File: src/rtl/bscan_dr_generic.sv
// Fixed-length JTAG USER data register behind bscan_generic, clocked by TCK.
// Scans carry {payload, overrun, upd_valid}; only exact-length scans commit to the fabric.
module bscan_dr_generic #(
  parameter int               WIDTH     = 32,
  parameter logic [WIDTH-1:0] RESET_VAL = '0
) (
  input  logic             clk,
  input  logic             rstn,
  input  logic             sel,
  input  logic             capture,
  input  logic             shift,
  input  logic             update,
  input  logic             tdi,
  output logic             tdo,
  input  logic [WIDTH-1:0] cap_data,
  output logic [WIDTH-1:0] upd_data,
  output logic             upd_valid,
  input  logic             upd_ready,
  output logic             overrun
);

  localparam int              CW       = $clog2(WIDTH + 4);
  localparam logic [CW-1:0]   CNT_FULL = CW'(WIDTH + 2);
  localparam logic [CW-1:0]   CNT_MAX  = CW'(WIDTH + 3);

  logic [WIDTH+1:0] sr;
  logic [CW-1:0]    cnt;
  logic             do_cap;
  logic             do_shift;
  logic             do_upd;
  logic             commit;
  logic             consume;

  // Capture outranks shift, shift outranks update, all gated by sel.
  assign do_cap   = sel & capture;
  assign do_shift = sel & shift & ~capture;
  assign do_upd   = sel & update & ~capture & ~shift;
  assign commit   = do_upd && (cnt == CNT_FULL);
  assign consume  = upd_valid & upd_ready;

  assign tdo = sr[0];

  // NOTE: state is written with non-blocking assignments so every flop samples pre-edge values.
  always_ff @(posedge clk or negedge rstn) begin
    if (!rstn) begin
      sr  <= '0;
      cnt <= '0;
    end else if (do_cap) begin
      sr  <= {cap_data, overrun, upd_valid};
      cnt <= '0;
    end else if (do_shift) begin
      sr <= {tdi, sr[WIDTH+1:1]};
      // Saturate so an over-long scan can never wrap back to the commit length.
      if (cnt != CNT_MAX) cnt <= cnt + 1'b1;
    end
  end

  always_ff @(posedge clk or negedge rstn) begin
    if (!rstn) begin
      upd_data  <= RESET_VAL;
      upd_valid <= 1'b0;
      overrun   <= 1'b0;
    end else begin
      if (commit) begin
        upd_data  <= sr[WIDTH+1:2];
        upd_valid <= 1'b1;
        if (upd_valid && !upd_ready) overrun <= 1'b1;
      end else if (consume) begin
        upd_valid <= 1'b0;
      end
      // The old flag has already been copied into sr[1] on this edge.
      if (do_cap) overrun <= 1'b0;
    end
  end

endmodule

File: config.mk
export PLATFORM = asap7
export DESIGN_NAME = bscan_dr_generic
export DESIGN_NICKNAME = d
export VERILOG_FILES = /design/src/rtl/bscan_dr_generic.sv
export SDC_FILE = /design/constraint.sdc
export NUM_CORES = 1
export LEC_CHECK = 0
export ABC_CLOCK_PERIOD_IN_PS = 250
export BUFFER_PORTS_ARGS = -buffer_cell BUFx2_ASAP7_75t_R
export CAP_MARGIN = 10
export CORE_MARGIN = 1
export CORE_UTILIZATION = 40
export CORNER = TC
export CTS_BUF_LIST = BUFx8_ASAP7_75t_R
export DETAILED_ROUTE_END_ITERATION = 8
export SKIP_CTS_REPAIR_TIMING = 1
export SLEW_MARGIN = 0
export SYNTH_ARGS = -nofsm -noshare
export SYNTH_HDL_FRONTEND = slang
export SYNTH_SLANG_ARGS = --single-unit
export TNS_END_PERCENT = 100
File: constraint.sdc
# times in ps, capacitances in fF
create_clock -name clk -period 250 [get_ports clk]
set_input_delay 50 -clock clk [delete_from_list [all_inputs] [get_ports clk]]
set_output_delay 50 -clock clk [all_outputs]
set_load 2 [all_outputs]
==> impl_results.md, run 1 <==
- Status: finished clean
- # rows: 42
- CTS tree: built
- Global-route wire length before repair: 1.71 mm
- Effective utilization at floorplan: 40.7%
- Count of state elements after synthesis: 74
- Least-Margin Pin Slew: 97.9 ps
- Post-Syn Area: 52.8 um2
- Xor and xnor fraction of the mapped netlist area: 0%
- Cells after DPL: 562
- Total number of yosys warnings: 1
- Number of buffers on the longest clock path: 2
- Critical Path Sink Type: flip-flop
- Total power density per cell area: 11300 nW/um2
- Maximum clock frequency: 4.23 GHz
- Routed wire per std cell: 1.80 um
- Routed WL: 1.04 mm
- Number of buffer cells added on primary ports: 74
- Final hold violation count: 0
- Worst Hold Depth: 2
- Final cell count without fillers: 579
- Mapped Cells: 339
- DRC viols: 0
- Largest net degree at the start of global routing: 61
- Last weighted congestion value of the routability-driven placer: 0.519
- Worst hold path type: in2reg
- Count of filler cells inserted in the layout: 732
- CTS Buf Count: 9
- Number of sinks on the clock net: 74
- Required time at the endpoint of the critical path: 286 ps
- Average via count per standard cell: 6.31
- Core Area: 130 um2
- Number of nets still failing antenna checks after routing: 0
- Routed length on M3: 488 um
- Setup Slack @ Placement: 4.66 ps
- Max-slew violation total from the final report: 0
- Dpl hpwl: 740 um
- Routed wl M4: 106 um
- Cells along the critical path: INVx1 -> AND5x2 -> BUFx3 -> AO21x1 -> OA21x2
- Count of vias placed by the detailed router: 3655
- Worst reg2reg endpoint: upd_data[0]
- Combinational share of power: 16.5%
- 1st-pass router iterations: 3
- Area fraction of the dominant cell type after synthesis: 53.1%
- Setup_tns: 0 ps
- Critical path arrival: 272 ps
- Number of distinct library cells after synthesis: 25
- Adder-Cell Fraction of Synth Area: 0%
- Path depth of the worst reg2reg path: 5
- Setup slack on the worst flop-to-flop path: 13 ps
- Total inserted antenna cells: 0
- Register clock-pin slew on the reported worst setup and hold paths: 17 ps
- Combined flip-flop and latch cell area: 28.1 um2
- Largest fanout on the critical path: 16
- Post-synthesis cell type with the largest combined area: DFFASRHQNx1
- Fraction of final layout cells with drive strength greater than 1: 24.0%
- Setup repair after global routing missed its margin: no
- Max cap viols: 0
- Area of the multi-input gates: 19.0 um2
- Synthesized-area fraction occupied by and/or/nand/nor cells: 8.29%
- Combinational family with the most area after synthesis: compound AO/OA/AOI/OAI gates
- Worst setup SP type: flip-flop
- Boundary pin count: 75
- GR Overflow Total: 0
- Post-route clock skew: 3.74 ps
- Area fraction in compound gates after synthesis: 27.7%
- Horizontal extent of the die: 13.5 um
- Cell types occupying the most area after synthesis: DFFASRHQNx1 (53%), AO22x1 (17%), AOI21x1 (7.1%)
- Relative area change from synthesis to final layout: 24.1%
- Maximum single-stage delay on the critical path: 66 ps
- Final cycle utilization of the critical path: 94.6%
- Number of nets in the layout: 530
- Register area share after synthesis: 53.1%
- Final worst path period need: 237 ps
- Critical Path Slowest Stage Cell: DFFASRHQNx1
- Average footprint of a synthesized cell: 0.156 um2
- Iteration-0 DRC count of the detailed router: 59
- Headroom to the max-slew limit: 69.4%
- H-tree lvl count: 3
- Hold Slack: 5.23 ps
- Routed length on M2: 404 um
- Relative contribution of the clock network to total power: 37.0%
- Kind of critical path: reg2reg
- Pint: 0.000520 W
- Sequential cell fraction of total power: 46.4%
- Most frequent cells in the layout: INVx1 (75), BUFx2 (75), DFFASRHQNx1 (74), TIEHIx1 (74), AO22x1 (67)
- Clk Latency, worst-skew pair: 55 ps
- Floorplan die height: 13.5 um
- Clock Root Buffer: BUFx8
- Static power due to leakage: 45.4 nW
- Fraction of power spent switching nets: 29.4%
- Endpoint of the worst hold-timing path: upd_valid
- Slack of the critical path: 13.5 ps
- Combined global-route utilization of all metal layers: 7.44%
- Max rail drop VDD: 3.49 mV
- Reported net switching power: 0.000217 W
- Worst reg2reg path startpoint: cnt[1]
- Die Footprint: 182 um2
- Via count of the first global-routing pass: 3528
- Origin of the worst min-delay path: upd_ready
- Count of endpoints failing setup in the final report: 0
-- how the worst max path moves through the flow --
stage / end / startpoint / cells past startpoint / slack, ps
2_1_floorplan: cnt[5] / cnt[5] / 6 / 23
3_3_place_gp: sr[8] / capture / 6 / 8
3_5_place_dp: sr[7] / capture / 6 / 5
4_1_cts: upd_data[0] / cnt[1] / 5 / 14
5_1_grt: upd_data[0] / cnt[1] / 5 / 8
6_report: upd_data[0] / cnt[1] / 5 / 13
-- synthesized netlist by cell type --
| master | count |
|---|---|
| DFFASRHQNx1 | 74 |
| INVx1 | 74 |
| AO22x1 | 67 |
| AND3x1 | 33 |
| AOI21x1 | 32 |
| BUFx2 | 12 |
| BUFx3 | 7 |
| AO21x1 | 6 |
| BUFx6f | 6 |
| OA21x2 | 4 |
| OAI21x1 | 4 |
| OA211x2 | 3 |
| AND4x1 | 2 |
| NAND2x1 | 2 |
| OR3x1 | 2 |
| OR4x1 | 2 |
| AND2x2 | 1 |
| AND4x2 | 1 |
| AND5x2 | 1 |
| AOI211x1 | 1 |
| BUFx4f | 1 |
| NAND2x2 | 1 |
| NOR2x1 | 1 |
| OAI22x1 | 1 |
| TIEHIx1 | 1 |
-- cells by family after synthesis --
group                  after synthesis
AOI/OAI and AO/OA                  118
buffers and inverters              100
DFF                                 74
other                                1
and+or+nand+nor                     46
-- power groups by stage --
stage | sequential (W) | combinational, W | clock, W
after floorplan | 0.000348 | 0.0000827 | 0
after global placement | 0.000349 | 0.000121 | 0
after detailed placement | 0.000349 | 0.000121 | 0
after CTS | 0.000343 | 0.000122 | 0.000275
after global routing | 0.000345 | 0.000130 | 0.000289
final | 0.000342 | 0.000122 | 0.000273
-- state kept, by name, summed over array words and instances (netlist names) --
register   cells
sr            34
upd_data      32
cnt            6
overrun        1
upd_valid      1
-- per-stage QoR --
step | total power, W | area, um2 | util [%]
finish | 0.000737 | 65.5 | 50.4
global route | 0.000763 | 65.5 | 50.4
CTS | 0.000739 | 65.4 | 50.4
detailed placement | 0.000471 | 63.3 | 48.7
global placement | 0.000470 | 63.3 | 48.7
floorplan | 0.000430 | 56.0 | -
-- worst max-delay path, delay by kind of cell, from the launching register on --
| family | cells | cell delay (ps) |
|---|---|---|
| buffers and inverters | 2 | 57 |
| AO/OA/AOI/OAI | 2 | 47 |
| flip-flops | 1 | 66 |
| AND/OR/NAND/NOR | 1 | 46 |
-- layer usage --
| layer | global-route usage (%) | part of all wire [%] |
|---|---|---|
| M2 | 17.0 | 39 |
| M3 | 14.1 | 47 |
| M4 | 2.83 | 10 |
| M5 | 2.84 | 4.0 |
| M6 | 0 | 0 |
| M7 | 0 | 0 |
-- final cells by class --
cell class / instances / share of cell area, %
clock inverter: 6 / 0.601
sequential: 74 / 42.8
clock buffer: 10 / 2.67
tap: 84 / 3.74
inverter: 74 / 4.94
multi-input combinational: 164 / 29.0
tie: 74 / 4.94
timing repair buffer: 93 / 11.3
Note: power is estimated with default switching activity, not from simulation.
==> run 2: changes to the inputs <==
ABC_AREA = 1   (was default)
==> run 2 against run 1 <==
Sequential power shrank 2%. Critical path type unchanged. Sequential share of layout area down 3.0 points. Clock skew is 0.80 ps lower. Cell area rose by 7.6%. Critical path depth up 1. Clock-buffer cell count increased by 3. Worst hold slack better by 5.6 ps. Fmax decreased by 0.99%. Clock power increased by 14%. Synthesized cell count is 5.0% higher.
==> impl_results.md, run 2 <==
- Max cap viols: 0
- Total power density per cell area: 11700 nW/um2
- Worst reg2reg path startpoint: cnt[0]
- Number of distinct library cells after synthesis: 23
- Critical Path Sink Type: flip-flop
- Global-route wire length before repair: 1.70 mm
- Register area share after synthesis: 49.5%
- Path depth of the worst reg2reg path: 6
- Die Footprint: 193 um2
- Critical path arrival: 272 ps
- Share of the core filled with cells: 51.3%
- Total power consumption of the routed design: 0.000826 W
- Relative contribution of the clock network to total power: 37.8%
- Largest net degree at the start of global routing: 65
- CTS Buf Count: 9
- Effective utilization at floorplan: 41.3%
- Combined global-route utilization of all metal layers: 6.87%
- Kind of critical path: reg2reg
- Total number of yosys warnings: 1
- Average via count per standard cell: 6.07
- Xor and xnor fraction of the mapped netlist area: 0%
- Dpl hpwl: 724 um
- Top reg by flops: sr
- Flip-flop count of the largest register after layout: 34
- H-tree lvl count: 3
- Max rail drop VDD: 4.55 mV
- Number of buffer cells added on primary ports: 74
- Worst setup SP type: flip-flop
- Boundary pin count: 75
- Core Area: 137 um2
- Primary FF master, synth: DFFASRHQNx1
- Total inserted antenna cells: 0
- Clock Root Buffer: BUFx8
- Number of buffers on the longest clock path: 2
- 1st-pass router iterations: 3
- Setup slack on the worst flop-to-flop path: 11 ps
- Ys async rst share: 100%
- Setup repair after global routing missed its margin: no
- Post-Syn Area: 56.7 um2
- Last weighted congestion value of the routability-driven placer: 0.531
- CTS tree: built
- # rows: 43
- Synthesized-area fraction occupied by and/or/nand/nor cells: 18.3%
- Routed WL: 1.01 mm
- Worst setup path endpoint: upd_data[19]
- Final hold violation count: 0
- DRC viols: 0
- Fraction of power spent switching nets: 33.2%
- Status: finished clean
- Count of vias placed by the detailed router: 3652
- Worst reg2reg endpoint: upd_data[19]
- Routed wire per std cell: 1.67 um
- Maximum clock frequency: 4.19 GHz
- Final cycle utilization of the critical path: 95.5%
- Count of endpoints failing setup in the final report: 0
- Horizontal extent of the die: 13.9 um
- Combinational family with the most area after synthesis: compound AO/OA/AOI/OAI gates
- Sequential cell fraction of total power: 40.6%
- Pint: 0.000552 W
- Number of nets in the layout: 551
- Number of sinks on the clock net: 74
- Area fraction of the dominant cell type after synthesis: 49.5%
- Combinational share of power: 21.6%
- Relative area change from synthesis to final layout: 24.3%
- Required time at the endpoint of the critical path: 283 ps
- Post-synthesis cell type with the largest combined area: DFFASRHQNx1
- Via count of the first global-routing pass: 3609
- Adder-Cell Fraction of Synth Area: 0%
- Registers with the highest flip-flop counts: sr: 34 flops, upd_data: 32 flops, cnt: 6 flops
- Average footprint of a synthesized cell: 0.159 um2
- Count of state elements after synthesis: 74
- Post-route clock skew: 2.93 ps
- Fraction of final layout cells with drive strength greater than 1: 27.5%
- Register clock-pin slew on the reported worst setup and hold paths: 16 ps
- Crit path from: cnt[0]
- Setup_tns: 0 ps
- Mapped Cells: 356
- Least-Margin Pin Slew: 93.4 ps
- Area fraction in compound gates after synthesis: 23.8%
- Largest fanout on the critical path: 26
- Cell types occupying the most area after synthesis: DFFASRHQNx1 (49%), OAI22x1 (8.7%), OAI21x1 (8.2%)
- Headroom to the max-slew limit: 70.8%
- Final worst path period need: 239 ps
- Iteration-0 DRC count of the detailed router: 86
- Most frequent cells in the layout: DFFASRHQNx1 (74), TIEHIx1 (74), BUFx2 (74), INVx1 (42), OAI21x1 (40)
- Max-slew violation total from the final report: 0
- Worst hold path type: in2async
- Top post-synthesis cells by count: DFFASRHQNx1 (74), INVx1 (42), OAI21x1 (40), NOR2x1 (38), AO21x1 (35)
- Most frequently used cell type in the post-synthesis netlist: DFFASRHQNx1
- Floorplan die height: 13.9 um
- Clk Latency, worst-skew pair: 54 ps
- Number of nets still failing antenna checks after routing: 0
- Reported net switching power: 0.000274 W
- GR Overflow Total: 0
- Static power due to leakage: 52.3 nW
-- run 2: cell count changes after synthesis, moves of 6 or more --
cell and change:
INVx1 -32, NAND2x1 +24, OAI22x1 +33, NAND2x2 +22, AOI21x1 -27, AO21x1 +29, BUFx3 -6, NOR2x1 +37
OAI21x1 +36, AO22x1 -67, AND3x1 -30
-- run 2: critical path, stage by stage, from the launching register on --
cell	delay (ps)
DFFASRHQNx1	72
NAND2x2	26
NOR3x2	20
NAND2x2	24
BUFx24	32
NAND2x2	15
OAI21x1	9
-- run 2: layout make-up --
cell class	instances	area, um2
Clock buffer	13	2.27
Tie cell	74	3.24
Multi-Input combinational cell	214	23.9
Inverter	45	2.04
Fill cell	729	66.8
Tap cell	86	2.51
Clock inverter	3	0.248
Timing Repair Buffer	93	8.22
Sequential cell	74	28.1
-- run 2: worst min path at each step --
stage	slack, ps	to	startpoint
floorplan	29	cnt[0]	rstn
global placement	57	sr[1]	sr[1]
detailed placement	58	sr[1]	sr[1]
CTS	12	upd_data[8]	rstn
global route	11	upd_data[8]	rstn
finish	11	upd_data[8]	rstn
-- run 2: power by group through the flow --
| stage | Combinational (W) | Sequential [W] | Clock [W] |
|---|---|---|---|
| floorplan | 0.000139 | 0.000337 | 0 |
| global placement | 0.000177 | 0.000341 | 0 |
| detailed placement | 0.000179 | 0.000341 | 0 |
| CTS | 0.000180 | 0.000336 | 0.000317 |
| global route | 0.000189 | 0.000338 | 0.000328 |
| finish | 0.000179 | 0.000335 | 0.000312 |
-- run 2: metal layers --
| metal | vias to the layer above | share of wire (%) | GRT usage (%) | routed length, um |
|---|---|---|---|---|
| M6 | 0 | 0 | 0 | 0 |
| M1 | 1395 | - | - | - |
| M5 | 0 | 4.8 | 3.32 | 48 |
| M4 | 50 | 8.7 | 2.67 | 87 |
| M2 | 2025 | 41 | 15.5 | 408 |
| M3 | 182 | 46 | 12.6 | 460 |
| M7 | - | 0 | 0 | 0 |
-- run 2: logic make-up (layout without fill, tap and decap cells) --
family / count (synthesis) / count (layout)
AO/OA/AOI/OAI: 116 / 116
AND/OR/NAND/NOR: 98 / 98
buffers and inverters: 67 / 154
other: 1 / 74
flip-flops: 74 / 74
-- run 2: per-stage QoR --
step / std cells / setup slack [ps] / hold WS, ps / area [um2]
after floorplan: 429 / 0.559 / 28.8 / 59.9
after global placement: 586 / 10.3 / 57.2 / 67.9
after detailed placement: 586 / 8.87 / 57.8 / 67.9
after CTS: 602 / 12.7 / 11.6 / 70.5
after global routing: 602 / 3.37 / 10.9 / 70.5
final: 602 / 11.1 / 10.8 / 70.5
